`src/rtl/wb_stage_pkg.sv`:
```
// Shared types for the writeback stage: FIFO entry layout, load sizes,
// FIFO occupancy states and the "does this entry write the RF" helper.
// Entry fields are sized for the widest supported configuration
// (64-bit data, up to 8-bit register address); narrower instances
// zero-extend into them.
package wb_stage_pkg;

    localparam int unsigned WB_DATA_MAX = 64;
    localparam int unsigned WB_RD_MAX   = 8;

    typedef enum logic [1:0] {
        LD_B = 2'd0,
        LD_H = 2'd1,
        LD_W = 2'd2,
        LD_D = 2'd3
    } ld_size_e;

    typedef enum logic [1:0] {
        EMPTY = 2'd0,
        ONE   = 2'd1,
        FULL  = 2'd2
    } fifo_state_e;

    typedef struct packed {
        logic [WB_RD_MAX-1:0]   rd;
        logic                   rd_wen;
        logic [WB_DATA_MAX-1:0] data;
        logic                   is_load;
        ld_size_e               ld_size;
        logic                   ld_unsigned;
        logic [2:0]             ld_off;
        logic                   exc;
    } wb_entry_t;

    // An entry writes the register file only when it asks to, did not
    // trap, and does not target the hard-wired zero register.
    function automatic logic entry_writes(input wb_entry_t e);
        return e.rd_wen && !e.exc && (e.rd != {WB_RD_MAX{1'b0}});
    endfunction

endpackage

```
`src/rtl/wb_load_align.sv`:
```
// Combinational load formatter: shifts the raw word down by the byte
// offset, keeps 8/16/32/64 bits and sign- or zero-extends to XLEN.
// For XLEN=32 a dword request is treated as a word and the offset wraps
// modulo 4.
module wb_load_align
    import wb_stage_pkg::*;
#(
    parameter int unsigned XLEN = 32
) (
    input  logic [XLEN-1:0] data_i,
    input  logic [1:0]      size_i,
    input  logic            unsigned_i,
    input  logic [2:0]      off_i,
    output logic [XLEN-1:0] data_o
);

    logic [2:0]      off_eff_s;
    logic [5:0]      shamt_s;
    logic [XLEN-1:0] shifted_s;
    logic [XLEN-1:0] mask_s;
    logic            sign_s;
    ld_size_e        size_eff_s;

    // Offset/size normalisation for the configured width, then shift.
    always_comb begin
        if (XLEN == 32) begin
            off_eff_s  = {1'b0, off_i[1:0]};
            size_eff_s = (ld_size_e'(size_i) == LD_D) ? LD_W : ld_size_e'(size_i);
        end else begin
            off_eff_s  = off_i;
            size_eff_s = ld_size_e'(size_i);
        end
        shamt_s   = {off_eff_s, 3'b000};
        shifted_s = data_i >> shamt_s;
    end

    // Select the kept bits and the extension bit, then merge the fill.
    always_comb begin
        case (size_eff_s)
            LD_B: begin
                mask_s = XLEN'(8'hFF);
                sign_s = shifted_s[7];
            end
            LD_H: begin
                mask_s = XLEN'(16'hFFFF);
                sign_s = shifted_s[15];
            end
            LD_W: begin
                mask_s = XLEN'(32'hFFFF_FFFF);
                sign_s = shifted_s[31];
            end
            default: begin
                mask_s = {XLEN{1'b1}};
                sign_s = shifted_s[XLEN-1];
            end
        endcase
        if (sign_s && !unsigned_i) begin
            data_o = (shifted_s & mask_s) | ~mask_s;
        end else begin
            data_o = shifted_s & mask_s;
        end
    end

endmodule

```
`src/rtl/writeback_stage.sv`:
```
// Writeback stage: 2-entry FIFO from the memory stage, load formatting on
// the head entry, single register-file write port, retire counter and
// trap pulse for excepting instructions.
// Optional: define WB_FWD_EN to add the execute-stage bypass outputs
// fwd_valid/fwd_rd/fwd_data and the fwd_pend pending-write flag.
module writeback_stage
    import wb_stage_pkg::*;
#(
    parameter int unsigned XLEN  = 32,
    parameter int unsigned RF_AW = 5,
    parameter int unsigned CNT_W = 32
) (
    input  logic             clk,
    input  logic             rst_n,
    input  logic             in_valid,
    output logic             in_ready,
    input  logic [RF_AW-1:0] in_rd,
    input  logic             in_rd_wen,
    input  logic [XLEN-1:0]  in_data,
    input  logic             in_is_load,
    input  logic [1:0]       in_ld_size,
    input  logic             in_ld_unsigned,
    input  logic [2:0]       in_ld_off,
    input  logic             in_exc,
    output logic             rf_wen,
    output logic [RF_AW-1:0] rf_waddr,
    output logic [XLEN-1:0]  rf_wdata,
    input  logic             rf_ready,
    output logic             trap_o,
`ifdef WB_FWD_EN
    output logic             fwd_valid,
    output logic [RF_AW-1:0] fwd_rd,
    output logic [XLEN-1:0]  fwd_data,
    output logic             fwd_pend,
`endif
    output logic [CNT_W-1:0] retire_cnt
);

    fifo_state_e      state_q, state_d;
    wb_entry_t        slot0_q, slot0_d;   // head
    wb_entry_t        slot1_q, slot1_d;   // second
    logic [CNT_W-1:0] cnt_q, cnt_d;

    wb_entry_t        new_s;
    logic             push_s;
    logic             pop_s;
    logic             head_valid_s;
    logic             head_writes_s;
    logic [XLEN-1:0]  head_raw_s;
    logic [XLEN-1:0]  head_aligned_s;
    logic [XLEN-1:0]  head_fmt_s;

    // Pack the incoming beat into the shared entry layout.
    always_comb begin
        new_s             = '0;
        new_s.rd          = WB_RD_MAX'(in_rd);
        new_s.rd_wen      = in_rd_wen;
        new_s.data        = WB_DATA_MAX'(in_data);
        new_s.is_load     = in_is_load;
        new_s.ld_size     = ld_size_e'(in_ld_size);
        new_s.ld_unsigned = in_ld_unsigned;
        new_s.ld_off      = in_ld_off;
        new_s.exc         = in_exc;
    end

    // in_ready depends on registered occupancy only; no path from rf_ready.
    assign in_ready      = (state_q != FULL);
    assign push_s        = in_valid && in_ready;
    assign head_valid_s  = (state_q != EMPTY);
    assign head_writes_s = entry_writes(slot0_q);
    // Non-writing heads (x0, no rd_wen, exception) never wait on the port.
    assign pop_s         = head_valid_s && (rf_ready || !head_writes_s);
    assign head_raw_s    = slot0_q.data[XLEN-1:0];

    wb_load_align #(
        .XLEN(XLEN)
    ) u_align (
        .data_i     (head_raw_s),
        .size_i     (slot0_q.ld_size),
        .unsigned_i (slot0_q.ld_unsigned),
        .off_i      (slot0_q.ld_off),
        .data_o     (head_aligned_s)
    );

    // Head-driven register-file port; address/data forced to 0 when idle.
    always_comb begin
        head_fmt_s = slot0_q.is_load ? head_aligned_s : head_raw_s;
        rf_wen     = head_valid_s && head_writes_s;
        if (rf_wen) begin
            rf_waddr = slot0_q.rd[RF_AW-1:0];
            rf_wdata = head_fmt_s;
        end else begin
            rf_waddr = {RF_AW{1'b0}};
            rf_wdata = {XLEN{1'b0}};
        end
        trap_o = pop_s && slot0_q.exc;
    end

    // FIFO occupancy and slot movement; no bypass around a stalled head.
    always_comb begin
        state_d = state_q;
        slot0_d = slot0_q;
        slot1_d = slot1_q;
        case (state_q)
            EMPTY: begin
                if (push_s) begin
                    slot0_d = new_s;
                    state_d = ONE;
                end else begin
                    state_d = EMPTY;
                end
            end
            ONE: begin
                if (push_s && pop_s) begin
                    slot0_d = new_s;
                    state_d = ONE;
                end else if (push_s) begin
                    slot1_d = new_s;
                    state_d = FULL;
                end else if (pop_s) begin
                    state_d = EMPTY;
                end else begin
                    state_d = ONE;
                end
            end
            FULL: begin
                if (pop_s) begin
                    slot0_d = slot1_q;
                    state_d = ONE;
                end else begin
                    state_d = FULL;
                end
            end
            default: begin
                state_d = EMPTY;
            end
        endcase
    end

    // Retire counter: every non-excepting pop counts, wrapping naturally.
    always_comb begin
        if (pop_s && !slot0_q.exc) begin
            cnt_d = cnt_q + CNT_W'(1);
        end else begin
            cnt_d = cnt_q;
        end
    end

    // State registers; reset discards any entries in flight.
    always_ff @(posedge clk or negedge rst_n) begin
        if (!rst_n) begin
            state_q <= EMPTY;
            slot0_q <= '0;
            slot1_q <= '0;
            cnt_q   <= {CNT_W{1'b0}};
        end else begin
            state_q <= state_d;
            slot0_q <= slot0_d;
            slot1_q <= slot1_d;
            cnt_q   <= cnt_d;
        end
    end

    assign retire_cnt = cnt_q;

`ifdef WB_FWD_EN
    assign fwd_valid = rf_wen;
    assign fwd_rd    = rf_waddr;
    assign fwd_data  = rf_wdata;
    assign fwd_pend  = (head_valid_s && entry_writes(slot0_q)) ||
                       ((state_q == FULL) && entry_writes(slot1_q));
`endif

endmodule

```
`config.mk`:
```
export PLATFORM = asap7
export DESIGN_NAME = writeback_stage
export DESIGN_NICKNAME = d
export VERILOG_FILES = /design/src/rtl/wb_stage_pkg.sv /design/src/rtl/wb_load_align.sv /design/src/rtl/writeback_stage.sv
export SDC_FILE = /design/constraint.sdc
export NUM_CORES = 1
export LEC_CHECK = 0
export BUFFER_PORTS_ARGS = -buffer_cell BUFx2_ASAP7_75t_R
export CORE_MARGIN = 0.75
export CORE_UTILIZATION = 58
export CORNER = WC
export DETAILED_ROUTE_END_ITERATION = 16
export PLACE_DENSITY = 0.92
export SLEW_MARGIN = 20
export SYNTH_ARGS = -nofsm -noshare
export SYNTH_HDL_FRONTEND = slang
export SYNTH_SLANG_ARGS = --single-unit
```
`constraint.sdc`:
```
# times in ps, capacitances in fF
create_clock -name clk -period 530 [get_ports clk]
set_clock_uncertainty 10 [all_clocks]
set_input_delay 26.5 -clock clk [delete_from_list [all_inputs] [get_ports clk]]
set_output_delay 26.5 -clock clk [all_outputs]
set_load 1 [all_outputs]
```
Word-level counts from Yosys, hierarchy flattened
Index checks and enable logic that the tools add are counted.
{ "totals": {"regBits": 128, "output_inout_bits": 72, "elab_cells": 69} }
{ "op_classes": {"n_reduce_logical": 20, "shift": 1, "n_mux": 17, "bitwise": 4, "n_addsub": 1, "eq_ne": 8} }
{ "ops": {"columns": ["operator", "n"], "rows": [
  ["81-bit 2-to-1 mux", 3],
  ["81-bit one-hot mux with 3 select lines", 1],
  ["32-bit 2-to-1 mux", 3],
  ["32-bit one-hot mux with 2 select lines", 1],
  ["32-bit by 1-bit adder with 32-bit output (second input constant)", 1],
  ["32-bit bitwise AND", 1],
  ["32-bit NOT", 1],
  ["32-bit bitwise OR", 1],
  ["32-bit by 5-bit right shift with 32-bit output", 1],
  ["1-bit logical AND", 9],
  ["2-bit 2-to-1 mux", 4],
  ["2-bit inequality test (second input constant)", 4],
  ["8-bit nonzero test", 1],
  ["2-bit one-hot mux with 3 select lines", 1],
  ["5-bit 2-to-1 mux", 1],
  ["2-bit by 1-bit equality test with 1-bit output (second input constant)", 2],
  ["2-bit equality test (second input constant)", 2],
  ["2-bit logical NOT", 2],
  ["4-bit AND reduction", 1],
  ["1-bit logical NOT", 3],
  ["3-bit AND reduction", 1],
  ["3-bit nonzero test", 1],
  ["1-bit 2-to-1 mux", 2],
  ["1-bit one-hot mux with 2 select lines", 1],
  ["3 further kinds", 3]
]} }

Longest topological paths before layout
Gate-level depths: netlist (run 1).
{ "depth": {"depth_word": 10, "mapped_depth": 8, "depth_no_buf": 6} }

Hierarchy
From an unflattened synthesis (run 1), not the netlist that was laid out.
{ "unflattened": {"hier_cells": 862, "area_unflattened_um2": 113.403} }
{ "by_module_without_submodules": {"columns": ["module", "seq_area_each_um2", "area_each_um2", "n_inst", "cells_each"], "rows": [
  ["writeback_stage", 47.764, 99.508, 1, 723],
  ["wb_load_align", 0.000, 13.895, 1, 139]
]} }

Worst setup path after synthesis (run 1)
OpenSTA, ideal clock, no wires.
{ "synth_path": {"path_type": "register to register", "startpoint": "register slot0_q[76] (netlist name)", "endpoint": "register slot1_q[2] (netlist name)", "setup_ps": 34.0, "arrival_ps": 424.3, "setup_slack_ps": 61.7, "path_stages_with_launch": 9, "path_cell_list": "DFFASRHQNx1 AND5x1 OR4x1 BUFx6f OR3x1 BUFx6f BUFx6f NAND2x1 OA21x2"} }
{ "synth_between": {"elab_chain_cells": 8} }
{ "synth_lines": {"columns": ["element", "line_no", "rtl"], "rows": [
  ["start, declared", "writeback_stage.sv:40", "wb_entry_t slot0_q, slot0_d;"],
  ["start signal, assigned", "writeback_stage.sv:158", "slot0_q <= slot0_d;"],
  ["8-bit nonzero test", "wb_stage_pkg.sv:38", "return e.rd_wen && !e.exc && (e.rd != {WB_RD_MAX{1'b0}});"],
  ["1-bit logical AND", "wb_stage_pkg.sv:38", null],
  ["1-bit logical NOT", "writeback_stage.sv:72", "assign pop_s = head_valid_s && (rf_ready || !head_writes_s);"],
  ["1-bit logical OR", "writeback_stage.sv:72", null],
  ["1-bit logical AND", "writeback_stage.sv:72", null],
  ["1-bit logical AND", "writeback_stage.sv:114", "if (push_s && pop_s) begin"],
  ["1-bit NOT (no source line)", null, null],
  ["3-bit AND reduction (no source line)", null, null],
  ["end signal, assigned", "writeback_stage.sv:159", "slot1_q <= slot1_d;"],
  ["end, declared", "writeback_stage.sv:41", "wb_entry_t slot1_q, slot1_d;"]
]} }
Every way passes these cells.
A chain may end at the register's enable or synchronous reset.

Worst setup path in the final report (run 1)
{ "layout_path": {"startpoint": "register slot0_q[75] (netlist name)", "endpoint": "output rf_wdata[29]"} }
{ "layout_between": {"elab_chain_cells": 4} }
{ "layout_lines": {"columns": ["element", "line_no", "rtl"], "rows": [
  ["8-bit nonzero test", "wb_stage_pkg.sv:38", null],
  ["1-bit logical AND", "wb_stage_pkg.sv:38", null],
  ["1-bit logical AND", "writeback_stage.sv:88", "rf_wen = head_valid_s && head_writes_s;"],
  ["32-bit 2-to-1 mux", "writeback_stage.sv:89", "if (rf_wen) begin"],
  ["end, declared", "writeback_stage.sv:27", "output logic [XLEN-1:0] rf_wdata,"]
]} }
Every way passes these cells.

==> results of run 1 <==
## timing repair
| action | CTS | global route |
|---|---|---|
| hold endpoints to repair | 162 | 1 |
| endpoints found under the setup margin | 33 | 33 |
| gates cloned | 0 | 1 |
| pin swaps | 0 | 8 |
| setup buffers | 12 | 14 |
| hold buffers | 144 | 1 |
## power breakdown
group / switching, mW / internal [mW] / leakage (nW)
clock network: 0.0990 / 0.134 / 100
registers: 0.0528 / 0.278 / 318
logic: 0.134 / 0.178 / 1070
total: 0.286 / 0.589 / 1490
## worst max-delay path: cells and delay by family, from the launching register on
family / cells / cell delay (ps)
flops: 1 / 98
simple gates: 3 / 205
compound gates: 1 / 34
buf+inv: 2 / 62
## per-layer routing
metal	wire, µm	GRT usage [%]
M3	1399	29.39
M7	0	0
M5	110	3.696
M2	791	31.47
M6	0	0
M4	404	4.175
## registers in the layout, summed over array words and instances, names as in the netlist
name / count
slot1_q: 45
state_q: 2
slot0_q: 13
head_raw_s: 32
retire_cnt: 32
## worst min path at each step
stage	startpoint	end	cells after the start
2_1_floorplan	rst_n	head_raw_s[0]$_DFFE_PN0P_	0
6_report	in_data[29]	slot1_q[37]$_DFFE_PN0P_	5
5_1_grt	in_rd[2]	slot1_q[75]$_DFFE_PN0P_	5
4_1_cts	rst_n	retire_cnt[3]$_DFFE_PN0P_	5
3_3_place_gp	in_data[16]	slot1_q[24]$_DFFE_PN0P_	2
3_5_place_dp	in_data[24]	slot1_q[32]$_DFFE_PN0P_	2
## cells by family after synthesis
logic type / count (synthesis)
other cells: 1
flops: 124
buf+inv: 112
simple gates: 223
compound gates: 225
xor+xnor: 29
## area by class of cell
type / instances / area share, %
multi-input combinational: 477 / 36.63
sequential: 124 / 33.99
tie: 124 / 3.922
timing repair buffer: 318 / 17.85
inverter: 51 / 1.708
clock buffer: 21 / 2.962
clock inverter: 11 / 0.8750
tap: 98 / 2.066
## cell usage in the layout, fill, tap and decap left out, drive strengths merged
cell / netlist / routed
OA22: 13 / 13
AND4: 1 / 1
DFFASRHQN: 124 / 124
AOI21: 44 / 44
CKINVDC: 0 / 1
AND2: 23 / 23
AND3: 7 / 7
NOR3: 3 / 3
OA21: 57 / 57
AND5: 2 / 2
BUF: 61 / 339
NAND2: 114 / 114
OA211: 68 / 68
OR5: 5 / 5
OR2: 4 / 4
XNOR2: 28 / 28
OA31: 1 / 1
OR3: 20 / 20
AO32: 1 / 1
INV: 51 / 61
NOR2: 28 / 28
AO22: 1 / 1
XOR2: 1 / 1
OAI21: 16 / 16
TIEHI: 1 / 124
AO21: 22 / 22
OAI22: 2 / 2
OR4: 15 / 15
NAND3: 1 / 1
==> impl_metrics.toml, run 1 <==
[drt]
first_iter_violations = 255
viasPerCell = 7.320
drt_wl_total_um = 2707
drc = 0
wire_per_inst_um = 2.212
ant_nets = 0
drt_pass1_iterations = 5
via_count = 8960

[sta]
min_period_ps = 561.8
fmax_mhz = 1780
setup_viol = 32
hold_ws_ps = 7.647
max_slew_margin_pct = 36.25
setup_tns_ps = -762.2
fin_crit_sh_pct = 106.0
rsz0062_at_grt = "true"
hold_violations = 0
setup_ws_ps = -31.84
worstMarginPinSlew_ps = 204.0
maxSlewViolCount = 0

[cells_and_area]
fillers = 621
final_util_pct = 77.75
seq_area_um2 = 47.01
syn_to_final_growth_pct = 31.28
antennaDiodeCount = 0
design_area_um2 = 138.3
drive_gt1_share_pct = 49.29
nets = 1163
layout.cells.non_filler = 1224
multi_input_area_um2 = 50.67

[clocking]
cts_sinks = 124
cts_tree = "done"
clk_pin_slew_ps = 23
h-tree-depth = 4
clock_latency_ps = 126
max-clock-path-buffers = 2
cts_made_buffers = 17
cts-root-buf = "BUFx4"

[placement]
place_hpwl_um = 1516
port_buffers = 120
place_congestion = 0.5902
detailedPlace.worstSlack_ps = 14.80
placed_cell_area_um2 = 119.3
placedCellCount = 1020

[global_route]
grt_pass1_vias = 8030
grt_pass1_wl_um = 4081
grt_max_degree = 71
grt_overflow = 0
grtUsageTotal_pct = 14.05

[hold_path]
hold_class = "in2reg"

[worst_setup_path]
worstSetupPathType = "reg2out"
path_cells = "AND5x1 -> OR4x1 -> INVx2 -> AND5x2 -> AO21x1 -> BUFx3"
cp_max_fo = 8
critPathArrivalTime_ps = 525
worstRegToRegCells = 5
worstSetupEndpointType = "output port"
r2r_start = "slot0_q[75]$_DFFE_PN0P_"
worst_setup_path_start_kind = "flip-flop"
max_stage_delay_ps = 98
worstReg2RegEnd = "head_raw_s[11]$_DFFE_PN0P_"
r2r_setup_slack_ps = 3
crit_required_ps = 494
crit_path_end = "rf_wdata[29]"
critPathSlowestCell = "DFFASRHQNx1"
crit_start = "slot0_q[75]$_DFFE_PN0P_"

[yosys]
yosysUniqueCellTypes = 32
synth_common_cells = "DFFASRHQNx1, NAND2x1, OA211x2, OA21x2, INVx1"
synth-xor-area-share_pct = 4.415
synthSimpleGateAreaFrac_pct = 19.50
seq_area_frac_synth_pct = 44.62
yosysWarningCount = 1
synth_compound_area_share_pct = 24.04
synth_top_area_share_pct = 44.62
synth_comb_area_leader = "compound AO/OA/AOI/OAI gates"
synthCells = 714
synth_most_common_cell = "DFFASRHQNx1"
syn_area_um2 = 105.4
async_flop_share_pct = 100.0
ys_ff_latch = 124
yosys-top-cells-area = "DFFASRHQNx1, NAND2x1, OA211x2"
synthFlopType = "DFFASRHQNx1"
synth_area_per_cell_um2 = 0.1476
synth_top_area_cell = "DFFASRHQNx1"
yosys.area_share.adder_pct = 0

[floorplanning]
start_util_pct = 59.22
die_h_um = 14.98
fp.coreArea_um2 = 177.9
rows = 49
die-area_um2 = 224.3
dieWidth_um = 14.98
io_pins = 122

[outcome]
status = "complete, but fails checks"
violations = "setup timing"

[flow_run]
max-cap-violations = 0

[pwr]
ir_worst_vdd_mv = 2.420
power_uw = 877.1
p_leak_nw = 1492
p_per_area_nw_per_um2 = 6342
Note: power is estimated with default switching activity, not from simulation.
==> run 2, diff against run 1 <==
HOLD_SLACK_MARGIN = 12.0   (was not set)
==> run 2 against run 1 <==
Net effect:
- power grew 1.3%
- setup slack lost 2.4 ps
- utilization grew 1.7 points
- critical path type unchanged
- the flow still finishes with violations (setup timing)
- sequential power is essentially flat
- combinational power grew 3%
- non-clock buffer count grew 45
==> impl_metrics.toml, run 2 (synthesis gave the netlist of run 1 again) <==
[outcome]
status = "complete, but fails checks"
violations = "setup timing"

[placement]
place_congestion = 0.5902
port_buffers = 120
placed_cell_area_um2 = 119.3
place_hpwl_um = 1516
detailedPlace.worstSlack_ps = 14.80
placedCellCount = 1020

[cells_and_area]
top_register = "slot1_q"
seq_area_um2 = 47.01
final_cell_mix = "BUFx2, DFFASRHQNx1, TIEHIx1, NAND2x1, OA211x2"
layout.cells.non_filler = 1269
design_area_um2 = 141.4
fillers = 643
mostFrequentLayoutCell = "BUFx2"
largest_reg_flops = 45
syn_to_final_growth_pct = 34.17
drive_gt1_share_pct = 51.24
antennaDiodeCount = 0
multi_input_area_um2 = 50.72
nets = 1208

[sta]
maxSlewViolCount = 0
max_slew_margin_pct = 32.79
setup_ws_ps = -34.21
worstMarginPinSlew_ps = 215.1
fmax_mhz = 1772
hold_ws_ps = 21.10
min_period_ps = 564.2
fin_crit_sh_pct = 106.5
hold_violations = 0
rsz0062_at_grt = "true"
setup_viol = 44

[floorplanning]
die_h_um = 14.98
rows = 49
die-area_um2 = 224.3
start_util_pct = 59.22
io_pins = 122
dieWidth_um = 14.98
fp.coreArea_um2 = 177.9

[drt]
first_iter_violations = 293
drt_pass1_iterations = 4
drc = 0
viasPerCell = 7.411
via_count = 9404
wire_per_inst_um = 2.388
ant_nets = 0
drt_wl_total_um = 3030

[clocking]
cts-root-buf = "BUFx4"
h-tree-depth = 4
cts_sinks = 124
cts_tree = "done"
cts_made_buffers = 17
max-clock-path-buffers = 2
clock_latency_ps = 127
clk_pin_slew_ps = 25

[worst_setup_path]
r2r_start = "slot0_q[76]$_DFFE_PN0P_"
critPathArrivalTime_ps = 528
cp_max_fo = 17
worst_setup_path_start_kind = "flip-flop"
crit_required_ps = 494
crit_start = "slot0_q[1]$_DFFE_PN0P_"
worstSetupPathType = "reg2out"
worstSetupEndpointType = "output port"

[global_route]
grtUsageTotal_pct = 15.45
grt_busiest_layer = "M2"
grt_use_m3_pct = 32.46
grt_pass1_vias = 8473
m4_usage_pct = 4.666
grt_max_degree = 59
grt_overflow = 0
grt_pass1_wl_um = 4429
grt_use_m2_pct = 33.68

[hold_path]
hold_class = "in2async"

[flow_run]
max-cap-violations = 0

[pwr]
ir_worst_vdd_mv = 2.351
p_leak_nw = 1518
p_per_area_nw_per_um2 = 6287
run 2: repair_timing:
item                                   4_1_cts  5_1_grt
setup buffers                               12       12
pin swaps                                    0        4
setup endpoints to repair                   33       61
hold buffers                               192        1
endpoints found under the hold margin      162        1
run 2: path summary, 6_finish.rpt:
kind                            slack (ps)  depth (start not counted)                        end
worst max-delay path                   -34                          8                rf_wdata[0]
worst min-delay path                    21                          6    slot1_q[32]$_DFFE_PN0P_
worst max register to register         -12                          5  head_raw_s[7]$_DFFE_PN0P_
max in group asynchronous              364                          7  retire_cnt[6]$_DFFE_PN0P_
min in group clk                        32                          6    slot1_q[25]$_DFFE_PN0P_
worst min register to register          85                          1  head_raw_s[5]$_DFFE_PN0P_
run 2: power breakdown:
group | internal [mW] | switching [mW]
Sequential | 0.278 | 0.0548
Combinational | 0.180 | 0.140
Clock | 0.134 | 0.101
Total | 0.591 | 0.296
run 2: final cells by class:
| type | instances | share of cell area (%) |
|---|---|---|
| Tap cell | 98 | 2.022 |
| Timing Repair Buffer | 363 | 19.60 |
| Inverter | 51 | 1.650 |
| Clock inverter | 11 | 0.8561 |
| Sequential cell | 124 | 33.25 |
| Multi-Input combinational cell | 477 | 35.88 |
| Tie cell | 124 | 3.837 |
| Clock buffer | 21 | 2.898 |
run 2: metrics by stage:
stage / power (mW) / utilization (%) / setup TNS (ps)
3_5_place_dp: 0.5671 / 67.04 / 0
5_1_grt: 0.9072 / 79.46 / -1374
2_1_floorplan: 0.5252 / - / 0
6_report: 0.8887 / 79.46 / -950.1
3_3_place_gp: 0.5620 / 67.04 / 0
4_1_cts: 0.8509 / 78.59 / -573.7
run 2: worst max-delay path, cell delays in order, from the launching register on:
cell         delay [ps]
DFFASRHQNx1         103
BUFx3                49
BUFx12f              34
AND2x2               32
AO21x1               40
OA22x2               45
OA22x2               45
NOR2x1               21
BUFx3                29
run 2: per-layer routing:
layer	part of all wire, %	wire, µm	vias up
M5	4.3	130	0
M1	-	-	3199
M7	0	0	-
M6	0	0	0
M2	28	856	4932
M3	52	1588	1130
M4	15	456	143
==> run 3, diff against run 2 <==
CORE_MARGIN = 3   (was 0.75)
==> run 3 against run 2 <==
Net effect:
- the flow still finishes with violations (setup timing)
- flip-flop and latch count stayed put
- design area is 0.65% higher
- non-clock buffer count is 6 higher
- die area is 69% higher
- register-to-register slack better by 17 ps
- utilization is 0.52 points higher
- first-iteration DRC count is 2.7% higher
- routed wire length is 5.5% higher
- count of clock-buffer cells in the layout is 4 higher
- clock power is 2% lower
- combinational power hardly changed
==> impl_metrics.toml, run 3 (synthesis gave the netlist of run 1 again) <==
[outcome]
violations = "setup timing"
status = "complete, but fails checks"

[floorplanning]
dieWidth_um = 19.48
start_util_pct = 59.22
rows = 49
io_pins = 122
die_h_um = 19.48
die-area_um2 = 379.4
fp.coreArea_um2 = 177.9

[pwr]
p_per_area_nw_per_um2 = 6238
p_leak_nw = 1552
ir_worst_vdd_mv = 2.496
power_uw = 887.4

[clocking]
max-clock-path-buffers = 2
cts_tree = "done"
h-tree-depth = 4
clock_latency_ps = 127
cts-root-buf = "BUFx4"
clk_pin_slew_ps = 22
cts_made_buffers = 17
cts_sinks = 124

[drt]
wire_per_inst_um = 2.504
ant_nets = 0
drt_pass1_iterations = 4
drt_wl_total_um = 3198
viasPerCell = 7.384
first_iter_violations = 301
drc = 0
via_count = 9429

[worst_setup_path]
worst_setup_path_start_kind = "flip-flop"
worstRegToRegCells = 7
worstReg2RegEnd = "slot1_q[28]$_DFFE_PN0P_"
r2r_setup_slack_ps = 6
cp_max_fo = 8
worstSetupPathType = "reg2out"
critPathArrivalTime_ps = 533
r2r_start = "slot0_q[76]$_DFFE_PN0P_"
crit_required_ps = 494
worstSetupEndpointType = "output port"

[cells_and_area]
final_cell_mix = "BUFx2, DFFASRHQNx1, TIEHIx1, NAND2x1, OA211x2"
fillers = 548
nets = 1216
antennaDiodeCount = 0
largest_reg_flops = 45
drive_gt1_share_pct = 51.65
mostFrequentLayoutCell = "BUFx2"
syn_to_final_growth_pct = 35.04
layout.cells.non_filler = 1277
multi_input_area_um2 = 51.04
seq_area_um2 = 47.01
top_register = "slot1_q"

[sta]
rsz0062_at_grt = "true"
max_slew_margin_pct = 39.47
setup_ws_ps = -39.44
maxSlewViolCount = 0
worstMarginPinSlew_ps = 193.7
hold_ws_ps = 17.72
hold_violations = 0
fin_crit_sh_pct = 107.4
setup_viol = 31
min_period_ps = 569.4
fmax_mhz = 1756

[hold_path]
hold_class = "in2reg"
hold_depth = 5
worstHoldEndpoint = "slot1_q[33]$_DFFE_PN0P_"
hold_start = "in_data[25]"

[placement]
place_hpwl_um = 1814
place_congestion = 0.5738
detailedPlace.worstSlack_ps = 11.40
port_buffers = 120
placedCellCount = 1025

[flow_run]
max-cap-violations = 0

[global_route]
grt_overflow = 0
grt_pass1_vias = 8415
grtUsageTotal_pct = 9.485
grt_max_degree = 71
grt_pass1_wl_um = 4650
[run 3: cell types whose count changed in the layout (fill, tap and decap cells not counted), sizes merged]
cell	before	now
BUF	384	394
INV	61	59
CKINVDC	1	0
OA22	13	14
[run 3: per-layer routing]
layer  routed length (µm)  part of all wire [%]  up-vias  track usage, %
M7                      0                     0        -               0
M6                      0                     0        0               0
M5                    166                   5.2        0           2.975
M4                    541                    17      127           4.111
M3                   1611                    50     1081           20.24
M2                    879                    27     5003           18.68
M1                      -                     -     3218               -
[run 3: area by class of cell]
cell class	instances	area share [%]
timing repair buffer	369	19.98
tie	124	3.812
multi-input combinational	478	35.88
inverter	51	1.660
tap	98	2.009
sequential	124	33.04
clock buffer	25	3.085
clock inverter	7	0.4714
timing repair inverter	1	0.06149
[run 3: worst max-delay path by stage]
stage	cells after the start	to	slack, ps	from
after floorplan	8	slot1_q[2]$_DFFE_PN0P_	62	slot0_q[76]$_DFFE_PN0P_
after global placement	5	head_raw_s[12]$_DFFE_PN0P_	17	slot0_q[76]$_DFFE_PN0P_
after detailed placement	5	slot0_q[1]$_DFFE_PN0P_	11	slot0_q[76]$_DFFE_PN0P_
after CTS	6	rf_wdata[21]	-29	slot0_q[2]$_DFFE_PN0P_
after global routing	7	rf_wdata[20]	-54	slot0_q[1]$_DFFE_PN0P_
final	7	rf_wdata[20]	-39	slot0_q[1]$_DFFE_PN0P_
[run 3: worst max-delay path: stages (launching register included)]
cell         delay, ps
DFFASRHQNx1         98
BUFx6f              44
NAND2x2             15
OA211x2             64
OR3x1               55
AND3x2              42
OA211x2             52
BUFx2               33
[run 3: power by group]
| part | leakage (nW) | total [mW] | internal, mW | switching, mW |
|---|---|---|---|---|
| clock network | 98.8 | 0.230 | 0.137 | 0.0936 |
| logic | 1130 | 0.323 | 0.182 | 0.140 |
| registers | 318 | 0.334 | 0.278 | 0.0554 |
| total | 1550 | 0.887 | 0.597 | 0.289 |
[run 3: per-stage QoR]
| stage | util [%] | TNS, ps | area [µm²] |
|---|---|---|---|
| finish | 79.98 | -927.7 | 142.3 |
| global route | 79.98 | -1327 | 142.3 |
| detailed placement | 67.23 | 0 | 119.6 |
| CTS | 79.40 | -577.2 | 141.3 |
| global placement | 67.23 | 0 | 119.6 |
| floorplan | - | 0 | 110.7 |
[run 3: what timing repair did]
action | in CTS | in global routing
cloned | 2 | 2
setup endpoints to repair | 33 | 79
pin swaps | 9 | 3
hold buffers | 192 | 0
hold endpoints to repair | 172 | 0
setup buffers | 19 | 5
